This design was run with a modified .lib file in place of the original IHP SG13G2 PDK's. Gate delays, capacitances and power were changed (see the excerpt below), so these are not the results of the original IHP SG13G2. The PDK's .lef, .gds and wire RC files are unchanged.

$ cat src/rtl/pipelined_math_pkg.sv
// Shared elaboration-time helpers for the chunked pipelined adder and its output deskew stage.
package pipelined_math_pkg;

  function automatic int unsigned ceil_division(input int unsigned a, input int unsigned b);
    return (a + b - 1) / b;
  endfunction

  function automatic int unsigned min(input int unsigned a, input int unsigned b);
    return (a < b) ? a : b;
  endfunction

  // Cycles from chunk 0 leaving the adder until its top carry is available.
  function automatic int unsigned deskew_latency(input int unsigned width, input int unsigned chunk);
    int unsigned extra;
    extra = ((width % chunk) == 0) ? 1 : 0;
    return ceil_division(width, chunk) - 1 + extra;
  endfunction

endpackage

$ cat src/rtl/adder_deskew_delay_line.sv
// Enable-gated shift register of DEPTH stages; DEPTH=0 degenerates to a wire.
module delay_line #(
  parameter int unsigned DEPTH = 1,
  parameter int unsigned W     = 1,
  localparam int unsigned SW   = (DEPTH > 0) ? DEPTH : 1
) (
  input  logic          clk,
  input  logic          rst,
  input  logic          en,
  input  logic [W-1:0]  d,
  output logic [W-1:0]  q,
  output logic [SW-1:0] stages
);

  if (DEPTH == 0) begin : g_wire
    logic unused_ctrl;
    assign unused_ctrl = clk ^ rst ^ en;
    assign q      = d;
    assign stages = '0;
  end else begin : g_regs
    logic [W-1:0] stage_q [DEPTH];
    logic [W-1:0] stage_d [DEPTH];

    always_comb begin
      stage_d[0] = d;
      for (int unsigned k = 1; k < DEPTH; k++) begin
        stage_d[k] = stage_q[k-1];
      end
    end

    always_ff @(posedge clk or negedge rst) begin
      if (!rst) begin
        for (int unsigned k = 0; k < DEPTH; k++) begin
          stage_q[k] <= '0;
        end
      end else if (en) begin
        for (int unsigned k = 0; k < DEPTH; k++) begin
          stage_q[k] <= stage_d[k];
        end
      end
    end

    assign q = stage_q[DEPTH-1];

    // Per-stage occupancy, used as in-flight flags on the valid line.
    always_comb begin
      stages = '0;
      for (int unsigned k = 0; k < DEPTH; k++) begin
        stages[k] = |stage_q[k];
      end
    end
  end

endmodule

$ cat src/rtl/adder_deskew.sv
// Realigns the skewed chunk outputs of the pipelined adder into one WIDTH+1-bit word with a valid flag.
module adder_deskew
  import pipelined_math_pkg::*;
#(
  parameter int unsigned WIDTH = 8,
  parameter int unsigned CHUNK = 4
) (
  input  logic           clk,
  input  logic           rst,
  input  logic           en,
  input  logic           in_valid,
  input  logic [WIDTH:0] sum,
  output logic [WIDTH:0] out,
  output logic           out_valid,
  output logic           busy
);

  localparam int unsigned N   = ceil_division(WIDTH, CHUNK);
  localparam int unsigned L   = deskew_latency(WIDTH, CHUNK);
  localparam int unsigned VSW = (L > 0) ? L : 1;

  logic [VSW-1:0] valid_stages;

  // Chunk i arrives i cycles late, so it waits L-i cycles to line up with the top carry.
  for (genvar i = 0; i < N; i++) begin : g_chunk
    localparam int unsigned LB    = i * CHUNK;
    localparam int unsigned CW    = min(CHUNK, WIDTH - LB);
    localparam int unsigned DEPTH = L - i;
    localparam int unsigned SW    = (DEPTH > 0) ? DEPTH : 1;

    logic [SW-1:0] unused_stages;

    delay_line #(
      .DEPTH (DEPTH),
      .W     (CW)
    ) u_chunk_dl (
      .clk    (clk),
      .rst    (rst),
      .en     (en),
      .d      (sum[LB +: CW]),
      .q      (out[LB +: CW]),
      .stages (unused_stages)
    );
  end

  assign out[WIDTH] = sum[WIDTH];

  delay_line #(
    .DEPTH (L),
    .W     (1)
  ) u_valid_dl (
    .clk    (clk),
    .rst    (rst),
    .en     (en),
    .d      (in_valid),
    .q      (out_valid),
    .stages (valid_stages)
  );

  assign busy = |valid_stages;

endmodule

$ cat config.mk
export PLATFORM = ihp-sg13g2
export DESIGN_NAME = adder_deskew
export DESIGN_NICKNAME = d
export VERILOG_FILES = /design/src/rtl/pipelined_math_pkg.sv /design/src/rtl/adder_deskew_delay_line.sv /design/src/rtl/adder_deskew.sv
export SDC_FILE = /design/constraint.sdc
export NUM_CORES = 1
export LEC_CHECK = 0
export BUFFER_PORTS_ARGS = -buffer_cell sg13g2_buf_2
export CORE_AREA = 18 18 81 84
export DETAILED_ROUTE_END_ITERATION = 7
export DIE_AREA = 0 0 99 102
export GPL_TIMING_DRIVEN = 0
export HOLD_SLACK_MARGIN = 0.15
export LIB_FILES = /design/modified/sg13g2_stdcell_typ_1p20V_25C.lib
export SLEW_MARGIN = 30
export SYNTH_ARGS = -nofsm -noshare
export SYNTH_HDL_FRONTEND = slang
export SYNTH_SLANG_ARGS = --single-unit
$ cat constraint.sdc
create_clock -name clk -period 0.8 [get_ports clk]
set_clock_uncertainty 0.15 [all_clocks]
set_input_delay 0.08 -clock clk [delete_from_list [all_inputs] [get_ports clk]]
set_output_delay 0.08 -clock clk [all_outputs]
set_load 0.03 [all_outputs]
$ cat ihp-sg13g2_excerpts/config.mk
# From ihp-sg13g2/config.mk (excerpt)
# The design's config.mk overrides what is set with ?=.
export DONT_USE_CELLS += \
sg13g2_lgcp_1 \
sg13g2_sighold \
sg13g2_slgcp_1 \
sg13g2_dfrbp_2
export IO_PLACER_V ?= Metal2
export IO_PLACER_H ?= Metal3
export CORE_MARGIN ?= 17.5
export PLACE_DENSITY ?= 0.65
export MIN_ROUTING_LAYER    ?= Metal2
export MAX_ROUTING_LAYER    ?= Metal5
$ cat ihp-sg13g2_excerpts/tech.lef
# From ihp-sg13g2/lef/sg13g2_tech.lef (excerpt)
LAYER Metal2
  TYPE ROUTING ;
  DIRECTION VERTICAL ;
  PITCH 0.48 ;
  WIDTH 0.20 ;
END Metal2
LAYER Metal3
  TYPE ROUTING ;
  DIRECTION HORIZONTAL ;
  PITCH 0.42 ;
  WIDTH 0.20 ;
END Metal3
LAYER Metal4
  TYPE ROUTING ;
  DIRECTION VERTICAL ;
  PITCH 0.48 ;
  WIDTH 0.20 ;
END Metal4
LAYER Metal5
  TYPE ROUTING ;
  DIRECTION HORIZONTAL ;
  PITCH 0.42 ;
  WIDTH 0.20 ;
END Metal5
# From ihp-sg13g2/lef/sg13g2_stdcell.lef (excerpt)
SITE CoreSite
  CLASS CORE ;
  SIZE 0.48 BY 3.78 ;
END CoreSite
$ cat ihp-sg13g2_excerpts/setRC.tcl
# From ihp-sg13g2/setRC.tcl (excerpt)
# kohm/um and pF/um, for estimates until the routed wires are extracted.
set_layer_rc -layer Metal2 -resistance 2.53519E-03 -capacitance 1.69121E-04
set_layer_rc -layer Metal3 -resistance 1.54329E-03 -capacitance 1.82832E-04
set_layer_rc -layer Metal4 -resistance 6.31424E-04 -capacitance 1.66454E-04
set_layer_rc -layer Metal5 -resistance 6.84051E-04 -capacitance 8.57431E-05
set_wire_rc -signal -resistance 2.07259E-03 -capacitance 1.73072E-04
set_wire_rc -clock -resistance 2.48603E-03 -capacitance 1.44812E-04
$ cat ihp-sg13g2_excerpts/modified/cells.lib
/* modified .lib (not the original values) */
/* An excerpt, not the whole library; the values are the modified ones that the flow read. Cells:
   for some kinds of gate, the type with the most total area after synthesis of run 1. Some cells of
   the worst setup path after layout of run 1 are included. Delay tables are given for some arcs of
   that path, cut to the rows and columns near its slews and loads. The other tables are samples,
   cut to their first index points. Other cells, attributes and tables are omitted. */
/* /design/modified/sg13g2_stdcell_typ_1p20V_25C.lib (modified) */
library (sg13g2_stdcell_typ_1p20V_25C) {
  delay_model : table_lookup;
  capacitive_load_unit (1,pf);
  leakage_power_unit : "1pW";
  time_unit : "1ns";
  voltage_unit : "1V";
  input_threshold_pct_fall : 50;
  input_threshold_pct_rise : 50;
  nom_voltage : 1.2;
  output_threshold_pct_fall : 50;
  output_threshold_pct_rise : 50;
  slew_lower_threshold_pct_fall : 20;
  slew_lower_threshold_pct_rise : 20;
  slew_upper_threshold_pct_fall : 80;
  slew_upper_threshold_pct_rise : 80;
  power_lut_template (POWER_7x7ds1) {
    variable_1 : input_transition_time;
    variable_2 : total_output_net_capacitance;
  }
  lu_table_template (TIMING_DELAY_7x7ds1) {
    variable_1 : input_net_transition;
    variable_2 : total_output_net_capacitance;
  }
  power_lut_template (passive_POWER_7x1ds1) {
    variable_1 : input_transition_time;
  }
  cell (sg13g2_buf_16) {
    area : 45.36;
    cell_leakage_power : 1039.04;
    pin (X) {
      direction : "output";
      function : "A";
      internal_power () {
        related_pin : "A";
        rise_power (POWER_7x7ds1) {
          index_1 ("0.0186, 0.0966, 0.174");
          index_2 ("0.001, 0.3744, 0.624");
          values ( \
            "0.0966867, 0.107596, 0.108323", \
            "0.0951663, 0.102739, 0.105252", \
            "0.0967151, 0.101079, 0.101831" \
          );
        }
      }
    }
    pin (A) {
      direction : "input";
      capacitance : 0.0144924;
    }
  }
  cell (sg13g2_buf_8) {
    area : 23.5872;
    pin (X) {
      direction : "output";
      function : "A";
      timing () {
        related_pin : "A";
        timing_sense : positive_unate;
        timing_type : combinational;
        cell_fall (TIMING_DELAY_7x7ds1) {
          index_1 ("0.0186, 0.0966, 0.174");
          index_2 ("0.001, 0.1872");
          values ( \
            "0.0687145, 0.140157", \
            "0.109216, 0.181977", \
            "0.136181, 0.211301" \
          );
        }
      }
    }
    pin (A) {
      direction : "input";
      capacitance : 0.00728091;
    }
  }
  cell (sg13g2_dfrbpq_1) {
    area : 48.9888;
    cell_leakage_power : 760.669;
    pin (Q) {
      direction : "output";
      function : "IQ";
    }
    pin (CLK) {
      direction : "input";
      capacitance : 0.00207726;
      internal_power () {
        rise_power (passive_POWER_7x1ds1) {
          index_1 ("0.0186, 0.0966");
          values ( \
            "0.0206575, 0.0199351" \
          );
        }
      }
    }
    pin (D) {
      direction : "input";
      capacitance : 0.00106471;
    }
    pin (RESET_B) {
      direction : "input";
      capacitance : 0.00381499;
    }
    ff (IQ,IQN) {
      clear : "RESET_B'";
      clocked_on : "CLK";
      next_state : "D";
    }
  }
  cell (sg13g2_dfrbpq_2) {
    area : 50.8032;
    pin (Q) {
      direction : "output";
      function : "IQ";
      timing () {
        related_pin : "CLK";
        timing_sense : non_unate;
        timing_type : rising_edge;
        cell_fall (TIMING_DELAY_7x7ds1) {
          index_1 ("0.0186, 0.0966, 0.174");
          index_2 ("0.001, 0.0468");
          values ( \
            "0.150116, 0.206252", \
            "0.183936, 0.240007", \
            "0.206719, 0.262786" \
          );
        }
      }
    }
    pin (CLK) {
      direction : "input";
      capacitance : 0.00208429;
    }
    pin (D) {
      direction : "input";
      capacitance : 0.00106746;
    }
    pin (RESET_B) {
      direction : "input";
      capacitance : 0.00384804;
    }
    ff (IQ,IQN) {
      clear : "RESET_B'";
      clocked_on : "CLK";
      next_state : "D";
    }
  }
  cell (sg13g2_mux2_1) {
    area : 18.144;
    cell_leakage_power : 379.362;
    pin (X) {
      direction : "output";
      function : "(!S*A0)+(S*A1)";
      timing () {
        related_pin : "A0";
        timing_sense : positive_unate;
        timing_type : combinational;
        cell_rise (TIMING_DELAY_7x7ds1) {
          index_1 ("0.0186, 0.0966");
          index_2 ("0.001, 0.0234, 0.039");
          values ( \
            "0.0606548, 0.114873, 0.148953", \
            "0.08792, 0.142394, 0.176548" \
          );
        }
      }
      internal_power () {
        related_pin : "S";
        rise_power (POWER_7x7ds1) {
          index_1 ("0.0186, 0.0966");
          index_2 ("0.001, 0.0234, 0.039");
          values ( \
            "0.0149767, 0.0156047, 0.01565", \
            "0.014826, 0.0154221, 0.0155185" \
          );
        }
      }
    }
    pin (A0) {
      direction : "input";
      capacitance : 0.00280836;
    }
    pin (A1) {
      direction : "input";
      capacitance : 0.00291346;
    }
    pin (S) {
      direction : "input";
      capacitance : 0.00510081;
    }
  }
  cell (sg13g2_or2_1) {
    area : 9.072;
    cell_leakage_power : 184.981;
    pin (X) {
      direction : "output";
      function : "(A+B)";
      timing () {
        related_pin : "A";
        timing_sense : positive_unate;
        timing_type : combinational;
        cell_fall (TIMING_DELAY_7x7ds1) {
          index_1 ("0.0186, 0.0966, 0.174");
          index_2 ("0.001, 0.0234");
          values ( \
            "0.0871646, 0.147933", \
            "0.114763, 0.176305", \
            "0.134039, 0.197163" \
          );
        }
      }
    }
    pin (A) {
      direction : "input";
      capacitance : 0.0025675;
    }
    pin (B) {
      direction : "input";
      capacitance : 0.002389;
    }
  }
}
The following results are with the modified .lib, not the original.
# After elaboration in Yosys (flattened, before gate mapping)

Index checks and enable logic that the tools add are counted.

Reductions and logical operators: 1

Operator list:

| cell               | count |
|---|---|
| OR reduction 2 bit | 1 |

Flip-flop bits (word level): 14

# Depth between registers and ports, before layout

Gate-level depths: netlist of run 1.

Depth in word-level cells: 1
Gate-level depth with buffers: 3
Gate-level depth less buffers: 1

# By module

Synthesis of run 1 repeated with hierarchy kept, for this count alone.

Cell total of the unflattened synthesis: 35
Area total of the unflattened synthesis: 1,054.2 sq um

By module, submodules not included:

| module                              | instances | cells an instance | area an instance (sq um) | sequential area each (sq um) |
|---|---|---|---|---|
| delay_line at g_chunk[0].u_chunk_dl | 1         | 19                | 611.5                    | 391.9 |
| delay_line at g_chunk[1].u_chunk_dl | 1         | 9                 | 284.9                    | 196.0 |
| delay_line at u_valid_dl            | 1         | 5                 | 141.5                    | 98.0 |
| adder_deskew                        | 1         | 2                 | 16.3                     | 0.0 |

# Worst setup path after synthesis of run 1

Ideal clock, no wire load.

Path kind: reg2out
Start: register u_valid_dl.g_regs.stage_q, in the netlist u_valid_dl.q
End: output busy
Arrival time: 0.392 ns
Data required time: 0.570 ns
Setup slack: 0.178 ns
Stages on the path, launching flop included: 2
Cell sequence: dfrbpq_1 > or2_1

Cells in the longest elaborated chain, start to end: 1

RTL lines:

| element                           | line                          | text |
|---|---|---|
| from (decl)                       | adder_deskew_delay_line.sv:21 | `logic [W-1:0] stage_q [DEPTH];` |
| from (signal, indexed assignment) | adder_deskew_delay_line.sv:38 | `stage_q[k] <= stage_d[k];` |
| OR reduction 2 bit                | adder_deskew.sv:60            | `assign busy = \|valid_stages;` |
| to (decl)                         | adder_deskew.sv:15            | `output logic busy` |

No other way between the ends.

# Final worst setup path of run 1

Start: register u_valid_dl.g_regs.stage_q, in the netlist u_valid_dl.stages[0]
End: output busy

Same word-level chain as after synthesis.

# Use of the excerpt's cells after synthesis of run 1

Instances and area:

| cell            | count | total area (sq um) |
|---|---|---|
| dfrbpq_1        | 14    | 685.8 |
| mux2_1          | 10    | 181.4 |
| buf_16          | 2     | 90.7 |
| or2_1           | 1     | 9.1 |
| other types (2) | 5     | 87.1 |
| all cells       | 32    | 1,054.2 |

# Slew, load and delay along the final worst setup path of run 1

Loads are pin plus wire capacitance. Wire resistance can move a delay away from a plain table lookup.

Path kind: reg2out
Launch clock arrival: 0.1766 ns

Arcs:

| cell     | timing arc | transitions | input wire delay (ns) | input transition (ns) | output load (pF) | arc delay (ns) |
|---|---|---|---|---|---|---|
| dfrbpq_2 | CLK->Q     | rise->fall  | 0.0000                | 0.0687                | 0.0052           | 0.1770 |
| or2_1    | A->X       | fall->fall  | 0.0000                | 0.0206                | 0.0076           | 0.1057 |
| buf_8    | A->X       | fall->fall  | 0.0000                | 0.0374                | 0.0322           | 0.0903 |

Arrival time: 0.5500 ns
Data required time: 0.5700 ns
Setup slack: 0.0200 ns

The following results are with the modified .lib, not the original.
==> out/metrics.cfg, run 1 <==
[power_and_ir_drop]
power_switching_uw=244
leakagePower_nw=202
power_frac_comb_pct=13.5
switching_share_pct=9.87
p_per_area_nw_per_um2=1680
irDropWorstVdd_v=0.00389
p_int_mw=2.23
p_seq_share_pct=78.2
clock_power_share_pct=8.3

[place]
port_buffers=21
gp_congestion=0.465
dpl_cell_area_sq_um=1270
post-place-ws_ps=-68.0

[cells_and_area]
syn_to_final_growth_pct=39.8
nNetsFinal=85
fin_util_pct=36.7
drive_gt1_share_pct=45.7
fill_cells=254
layout_common_cells=buf_2 (23), dfrbpq_1 (12), mux2_1 (10)
num_antenna_cells=0
stdcell_area_sq_um=1470
final_common_cell=buf_2

[sta]
rsz0062_at_grt=yes
fin_hold_ws_ps=-62.3
drv_fanout=0
fin_ws_ps=20.0
post-route-period-util_pct=97.5
worst_pin_slew_ps=238
period_minus_slack_ps=780
fmax_ghz=1.28
maxSlewHeadroom_pct=90.5
tns_ps=0
setup_viol=0
hold_violations=6
slew_violations=0

[worst_setup_path]
r2r_cells=2
worstPathRequired_ps=570
crit-reg2reg-launch=u_valid_dl.stages[0]
arrival_ps=550
rrSetupSlack_ps=220
crit_path_start_kind=register
path_max_fanout=2
crit-reg2reg-capture=u_valid_dl.q
end_kind=output pin
worstSetupStartpoint=u_valid_dl.stages[0]
criticalPathCategory=reg2out

[route]
num_vias=340
metal3_wirelength_um=694
wl_metal2_mm=1.13
wl_mm=1.82
drc_errors=0
post_drt_wl_per_cell_um=26.0
drt.antenna.violating_nets=0
drtIter0Drc=5
via_per_inst=4.86
wl_metal4_um=0
firstDrtPassIters=3

[logic_synthesis]
synth.avg_cell_area_sq_um=32.9
post-synth-top-area-cell=dfrbpq_1
ys_warn_count=1
ys_types=6
synth_top_area_share_pct=65.1
synthTopCellsByArea=dfrbpq_1 (65%), mux2_1 (17%), buf_16 (8.6%), mux2_2 (7.6%), or2_1 (0.86%)
netlist_area_sq_um=1050
synth_cells=32
synth_seq_cells=14
yosysSeqAreaShare_pct=65.1
syn_nets=45

[clock_network]
cts_buffers=3
cts.sinks=14
ctsRootBufferMaster=buf_2
htreeDepth=1
insertion_delay_ps=180
clk_path_buf_depth=2
hold_buffers=9
cts_tree=done
clkSlewWorstSetupHoldPaths_ps=70

[die]
io_pins=24
num_rows=17
die_x_um=99
fp.dieH_um=102
placeableCoreArea_sq_um=4010
start_util_pct=26.3
tapCellCount=0
die-area_sq_um=10100

[hold_path]
hold_path_class=in2reg
worst_hold_path.endpoint=g_chunk[0].u_chunk_dl.g_regs.stage_d[2]
hold_depth=2
hold_start=en

[grt]
grt_max_degree=9
grt_use_total_pct=2.80
antenna_found_initial=0
overflow=0
grt_pass1_vias=390
grt_pass1_wl_mm=2.81

[outcome]
violations=negative hold slack
status=complete, but fails checks

[run]
cap_violations=0

worst max-delay path by stage:
| stage | to | slack (ps) |
|---|---|---|
| floorplan | busy | 180 |
| global placement | busy | 200 |
| detailed placement | g_chunk[0].u_chunk_dl.q[2] | -70 |
| CTS | busy | 0.3 |
| global route | busy | -30 |
| finish | busy | 20 |
flip-flops by register name, indices dropped and copies added, names as in the netlist:
| register | flops |
|---|---|
| g_chunk.u_chunk_dl.q | 8 |
| u_valid_dl.stages | 1 |
| g_chunk.u_chunk_dl.g_regs.stage_d | 4 |
| u_valid_dl.q | 1 |
worst max-delay path, cell delays in order, from the launching register on:
cell and delay, ps:
dfrbpq_2 180, or2_1 110, buf_8 90
what timing repair did:
item                                    CTS  global route
hold endpoints to repair                 28            23
endpoints found under the setup margin    1             1
resized for setup                         1             3
setup buffers                             0             2
synthesized netlist by cell type:
library cell   n
mux2_1        10
or2_1          1
buf_16         2
dfrbpq_1      14
mux2_2         4
buf_1          1
final cells by class:
| class | count | area (sq um) | area share [%] |
|---|---|---|---|
| Timing Repair Buffer | 35 | 388 | 26.4 |
| Buffer | 3 | 98.0 | 6.65 |
| Sequential cell | 14 | 689 | 46.8 |
| Clock buffer | 3 | 27.2 | 1.85 |
| Multi-Input combinational cell | 15 | 270 | 18.3 |
metal layers:
| metal | share of wire [%] | vias to the layer above | global-route usage, % |
|---|---|---|---|
| Metal1 | - | 197 | - |
| Metal2 | 62 | 143 | 7.85 |
| Metal3 | 38 | 0 | 3.75 |
| Metal4 | 0 | 0 | 0 |
| Metal5 | 0 | - | 0 |
power groups by stage:
stage,logic (mW),clock network [mW],registers [mW]
after detailed placement,0.285,0,1.96
after global routing,0.352,0.244,1.93
after CTS,0.324,0.215,1.93
final,0.334,0.206,1.93
after global placement,0.281,0,1.96
after floorplan,0.133,0,2.01
per-stage QoR:
step	power, mW	cells
6_report	2.47	70
5_1_grt	2.53	70
4_1_cts	2.47	68
3_5_place_dp	2.24	56
3_3_place_gp	2.24	53
2_1_floorplan	2.14	32
logic make-up after synthesis:
kind of cell | after synthesis | share of synthesized area (%)
AND/OR/NAND/NOR | 1 | 0.861
buffers and inverters | 3 | 9.29
multiplexers | 14 | 24.8
flip-flops | 14 | 65.1
No activity file was read; power rests on OpenSTA's default activity.
==> run 2: changes to the inputs <==
--- a/config.mk
+++ b/config.mk
@@ -12,7 +12,9 @@
 export GPL_TIMING_DRIVEN = 0
 export HOLD_SLACK_MARGIN = 0.15
 export LIB_FILES = /design/modified/sg13g2_stdcell_typ_1p20V_25C.lib
+export SKIP_CTS_REPAIR_TIMING = 1
 export SLEW_MARGIN = 30
 export SYNTH_ARGS = -nofsm -noshare
 export SYNTH_HDL_FRONTEND = slang
+export SYNTH_HIERARCHICAL = 1
 export SYNTH_SLANG_ARGS = --single-unit
The following results are with the modified .lib, not the original.
==> run 2 against run 1 <==
Effect of this change:
- the flow finishes with violations (negative setup slack)
- global-route usage decreased by 0.22 points
- power decreased by 0.39%
- hold slack improved by 81 ps
- fmax decreased by 7.7%
- critical endpoint unchanged
- largest cell class unchanged
- highest routed layer unchanged
==> out/metrics.cfg, run 2 <==
[die]
tapCellCount=0  ; unchanged
num_rows=17  ; unchanged
die-area_sq_um=10100  ; unchanged
io_pins=24  ; unchanged
fp.dieH_um=102  ; unchanged
placeableCoreArea_sq_um=4010  ; unchanged
start_util_pct=25.2  ; -1.1 points
die_x_um=99  ; unchanged

[place]
post-place-cells=56  ; unchanged
port_buffers=22  ; +4.8%
dpl_cell_area_sq_um=1220  ; -3.3%
gp_congestion=0.497  ; +6.8%
hpwlAfterDp_mm=1.41

[grt]
overflow=0  ; unchanged
antenna_found_initial=0  ; unchanged
grt_use_total_pct=2.58  ; -0.22 points
grt_max_degree=9  ; unchanged
grt_pass1_vias=347  ; -11%
grt_pass1_wl_mm=2.56  ; -8.7%

[worst_setup_path]
crit-reg2reg-launch=u_valid_dl/stages[0]
criticalPathCategory=reg2out
critPathSlowestCell=dfrbpq_2
worstPathRequired_ps=570  ; about the same
crit_family=flip-flops
worstSetupStartpoint=u_valid_dl/q
crit_cells=3  ; +1
path_max_fanout=3  ; +1
end_kind=output pin
r2r_cells=1  ; -1
arrival_ps=610  ; +60 ps
crit_end=busy
rrSetupSlack_ps=280  ; +60 ps
crit_path_start_kind=register
critical-path-max-stage-delay_ps=180  ; about the same
crit_path_cell_trace=buf_1 -> or2_1 -> buf_4
crit_buf_inv=2  ; +1
crit-reg2reg-capture=u_valid_dl/stages[0]

[cells_and_area]
stdcell_area_sq_um=1430  ; -3.1%
layout_common_cells=buf_2 (23), mux2_1 (13), dfrbpq_1 (13)
syn_to_final_growth_pct=41.3
num_antenna_cells=0  ; unchanged
fill_cells=263  ; +3.5%
drive_gt1_share_pct=40.6  ; -5.1 points
stdcell_count=69  ; -1.4%
multi_input_area_sq_um=265  ; -2.0%
seq_area_sq_um=688  ; -0.26%
nNetsFinal=84  ; -1.2%
largest_register_ffs=8  ; unchanged
final_common_cell=buf_2

[clock_network]
clk_path_buf_depth=2  ; unchanged
cts_buffers=3  ; unchanged
cts.sinks=14  ; unchanged
insertion_delay_ps=180  ; about the same
htreeDepth=1  ; unchanged
cts_tree=done
ctsRootBufferMaster=buf_2
clkSlewWorstSetupHoldPaths_ps=70  ; about the same

[logic_synthesis]
synth_cells=32  ; unchanged
syn_nets=45  ; unchanged
ys_warn_count=6  ; +5
netlist_area_sq_um=1010  ; -4.1%
synth.avg_cell_area_sq_um=31.6  ; -4.1%

[sta]
period_minus_slack_ps=845  ; +64.7 ps
fin_ws_ps=-44.7  ; -64.7 ps
worst_pin_slew_ps=178  ; -60.4 ps
hold_violations=0  ; -6
maxSlewHeadroom_pct=92.9  ; +2.4 points
fin_hold_ws_ps=18.8  ; +81.1 ps
drv_fanout=0  ; unchanged
slew_violations=0  ; unchanged
rsz0062_at_grt=yes
fmax_ghz=1.18  ; -7.7%
setup_viol=1  ; +1
post-route-period-util_pct=106  ; +8.1 points

[route]
drt.antenna.violating_nets=0  ; unchanged
via_per_inst=4.75  ; -2.1%
wl_mm=1.81  ; -0.82%
drtIter0Drc=15  ; +10
post_drt_wl_per_cell_um=26.2  ; +0.61%
drc_errors=0  ; unchanged
num_vias=328  ; -3.5%
firstDrtPassIters=2  ; -1

[hold_path]
hold_path_class=in2reg

[run]
cap_violations=0  ; unchanged

[outcome]
violations=negative setup slack
status=complete, but fails checks

[power_and_ir_drop]
irDropWorstVdd_v=0.00524  ; +35%
p_per_area_nw_per_um2=1730  ; +2.8%
leakagePower_nw=204  ; +0.80%

==> run 2: cell type report <==
cell class	instances	area share, %
Sequential cell	14	48.2
Timing Repair Buffer	34	27.2
Multi-Input combinational cell	15	18.6
Buffer	3	4.19
Clock buffer	3	1.91
==> run 2: power by group <==
part / total [mW] / internal [mW] / switching (mW)
sequential: 1.93 / 1.91 / 0.0247
combinational: 0.325 / 0.211 / 0.114
clock: 0.209 / 0.0988 / 0.110
total: 2.46 / 2.22 / 0.249
==> run 2: worst min path at each step <==
stage               cells after the start                                      end   start  slack, ps
global placement                        2  g_chunk[0].u_chunk_dl/g_regs.stage_d[3]  sum[3]        100
global route                            2               g_chunk[1].u_chunk_dl/q[3]      en         10
finish                                  2               g_chunk[1].u_chunk_dl/q[3]      en         20
CTS                                     2               g_chunk[1].u_chunk_dl/q[3]  sum[7]       -100
detailed placement                      2               g_chunk[1].u_chunk_dl/q[3]  sum[7]        100
floorplan                               0  g_chunk[0].u_chunk_dl/g_regs.stage_d[0]     rst         20
==> run 2: through the flow <==
stage                     utilization (%)  setup TNS (ps)  setup slack (ps)  power [mW]
after floorplan                         -               0               112        2.12
after global placement               30.2               0              72.8        2.22
after detailed placement             30.5               0              53.7        2.23
after CTS                            31.2           -87.5             -87.5        2.42
after global routing                 35.6            -138              -101        2.52
final                                35.6           -44.7             -44.7        2.46
==> run 2: routing by layer <==
layer	vias up	part of all wire [%]	wire length (um)	GRT usage, %
Metal4	0	0	0	0
Metal1	195	-	-	-
Metal2	133	54	971	5.69
Metal3	0	46	834	4.68
Metal5	-	0	0	0
==> run 3: changes to the inputs <==
--- a/config.mk
+++ b/config.mk
@@ -9,7 +9,6 @@
 export CORE_AREA = 18 18 81 84
 export DETAILED_ROUTE_END_ITERATION = 7
 export DIE_AREA = 0 0 99 102
-export GPL_TIMING_DRIVEN = 0
 export HOLD_SLACK_MARGIN = 0.15
 export LIB_FILES = /design/modified/sg13g2_stdcell_typ_1p20V_25C.lib
 export SKIP_CTS_REPAIR_TIMING = 1
The following results are with the modified .lib, not the original.
==> run 3 against run 2 <==
Effect of this change:
- the flow finishes with violations (negative hold slack)
- sequential power about the same
- die area unchanged
- clock power down 2%
- largest cell class unchanged
- count of clock-buffer cells in the layout unchanged
- sequential share of layout area up 1.1 points
- flip-flop and latch count unchanged
==> out/metrics.cfg, run 3 (synthesized netlist as in run 2, its figures left out) <==
[power_and_ir_drop]
irDropWorstVdd_v=0.00894  ; +71%
power_mw=2.45  ; -0.64%
p_int_mw=2.21  ; -0.44%
p_seq_share_pct=78.9  ; +0.6 points
p_per_area_nw_per_um2=1750  ; +1.4%
power_frac_comb_pct=12.7  ; -0.5 points
leakagePower_nw=206  ; +0.83%
clock_power_share_pct=8.4  ; about the same
switching_share_pct=9.93  ; -0.18 points
power_switching_uw=243  ; -2.4%

[route]
num_vias=348  ; +6.1%
drc_errors=0  ; unchanged
wl_mm=1.75  ; -2.9%
drtIter0Drc=5  ; -10
post_drt_wl_per_cell_um=25.4  ; -2.9%
firstDrtPassIters=2  ; unchanged
via_per_inst=5.04  ; +6.1%
drt.antenna.violating_nets=0  ; unchanged

[sta]
fmax_ghz=1.25  ; +5.7%
period_minus_slack_ps=799  ; -45.4 ps
setup_viol=0  ; -1
maxSlewHeadroom_pct=93.8  ; +0.87 points
fin_hold_ws_ps=-38.0  ; -56.8 ps
rsz0062_at_grt=yes
worst_pin_slew_ps=156  ; -21.9 ps
hold_violations=8  ; +8
drv_fanout=0  ; unchanged
tns_ps=0  ; +44.7 ps
slew_violations=0  ; unchanged
post-route-period-util_pct=99.9  ; -5.7 points

[grt]
grt_max_degree=9  ; unchanged
overflow=0  ; unchanged
grt_use_total_pct=2.54  ; -0.031 points
grt_pass1_vias=354  ; +2.0%
grt_pass1_wl_mm=2.62  ; +2.2%
antenna_found_initial=0  ; unchanged

[die]
die_x_um=99  ; unchanged
fp.dieH_um=102  ; unchanged
placeableCoreArea_sq_um=4010  ; unchanged
num_rows=17  ; unchanged
die-area_sq_um=10100  ; unchanged
io_pins=24  ; unchanged
tapCellCount=0  ; unchanged
start_util_pct=25.2  ; unchanged

[cells_and_area]
num_antenna_cells=0  ; unchanged
stdcell_area_sq_um=1400  ; -2.0%
largest_register_ffs=8  ; unchanged
drive_gt1_share_pct=43.5  ; +2.9 points
fill_cells=261  ; -0.76%
nNetsFinal=84  ; unchanged
layout_common_cells=buf_2 (26), mux2_1 (13), dfrbpq_1 (12)
final_common_cell=buf_2
syn_to_final_growth_pct=38.4

[worst_setup_path]
worstPathRequired_ps=570  ; about the same
crit_path_start_kind=input pin
path_max_fanout=1  ; -2
criticalPathCategory=in2out
critPathSlowestCell=dlygate4sd3_1
end_kind=output pin
critical-path-max-stage-delay_ps=490  ; +310 ps
crit_path_cell_trace=dlygate4sd3_1
crit_buf_inv=1  ; -1
crit_family=buffers and inverters
arrival_ps=570  ; -40 ps

[place]
port_buffers=21  ; -4.5%
gp_congestion=0.495  ; -0.34%
dpl_cell_area_sq_um=1180  ; -4.0%
hpwlAfterDp_mm=1.37  ; -3.3%

[clock_network]
insertion_delay_ps=170  ; about the same
htreeDepth=1  ; unchanged
cts_buffers=3  ; unchanged
clk_path_buf_depth=2  ; unchanged
cts_tree=done
ctsRootBufferMaster=buf_2
clkSlewWorstSetupHoldPaths_ps=60  ; about the same
cts.sinks=14  ; unchanged

[outcome]
status=complete, but fails checks
violations=negative hold slack

[hold_path]
hold_path_class=in2reg

[run]
cap_violations=0  ; unchanged

run 3: cell count changes in the layout (fill, tap and decap cells not counted), sizes merged:
cell	previous run	this run
buf	31	30
dlygate4sd3	9	10
run 3: power groups by stage:
stage | sequential, mW | combinational [mW] | clock (mW)
final | 1.93 | 0.311 | 0.205
after global routing | 1.94 | 0.331 | 0.232
after CTS | 1.93 | 0.255 | 0.208
after detailed placement | 1.96 | 0.254 | 0
after global placement | 1.96 | 0.252 | 0
after floorplan | 2.01 | 0.115 | 0
run 3: per-stage QoR:
step,worst slack [ps],util [%],std cells
after floorplan,112,-,32
after global placement,109,29.3,54
after detailed placement,90.7,29.3,54
after CTS,-15.2,30.0,57
after global routing,-24.4,34.9,69
final,0.722,34.9,69
run 3: final cells by class:
type                            count  area (sq um)  share of cell area [%]
Clock buffer                        3          27.2                    1.95
Multi-Input combinational cell     15           265                    18.9
Sequential cell                    14           689                    49.3
Timing Repair Buffer               37           417                    29.8
run 3: final timing paths:
path	startpoint	endpoint	slack [ps]	cells past startpoint
worst max register to register	u_valid_dl/stages[0]	u_valid_dl/q	220	2
worst min register to register	g_chunk[0].u_chunk_dl/q[1]	g_chunk[0].u_chunk_dl/q[1]	130	1
min in group asynchronous	rst	g_chunk[0].u_chunk_dl/q[3]	-20	1
worst min-delay path	en	g_chunk[0].u_chunk_dl/q[0]	-40	2
worst max-delay path	sum[8]	out[8]	0.7	1
max in group asynchronous	rst	g_chunk[1].u_chunk_dl/q[1]	350	2
run 3: routing by layer:
layer / routed length [um] / track usage [%] / vias up
Metal5: 0 / 0 / -
Metal4: 0 / 0 / 0
Metal3: 862 / 5.05 / 0
Metal2: 889 / 5.08 / 153
Metal1: - / - / 195
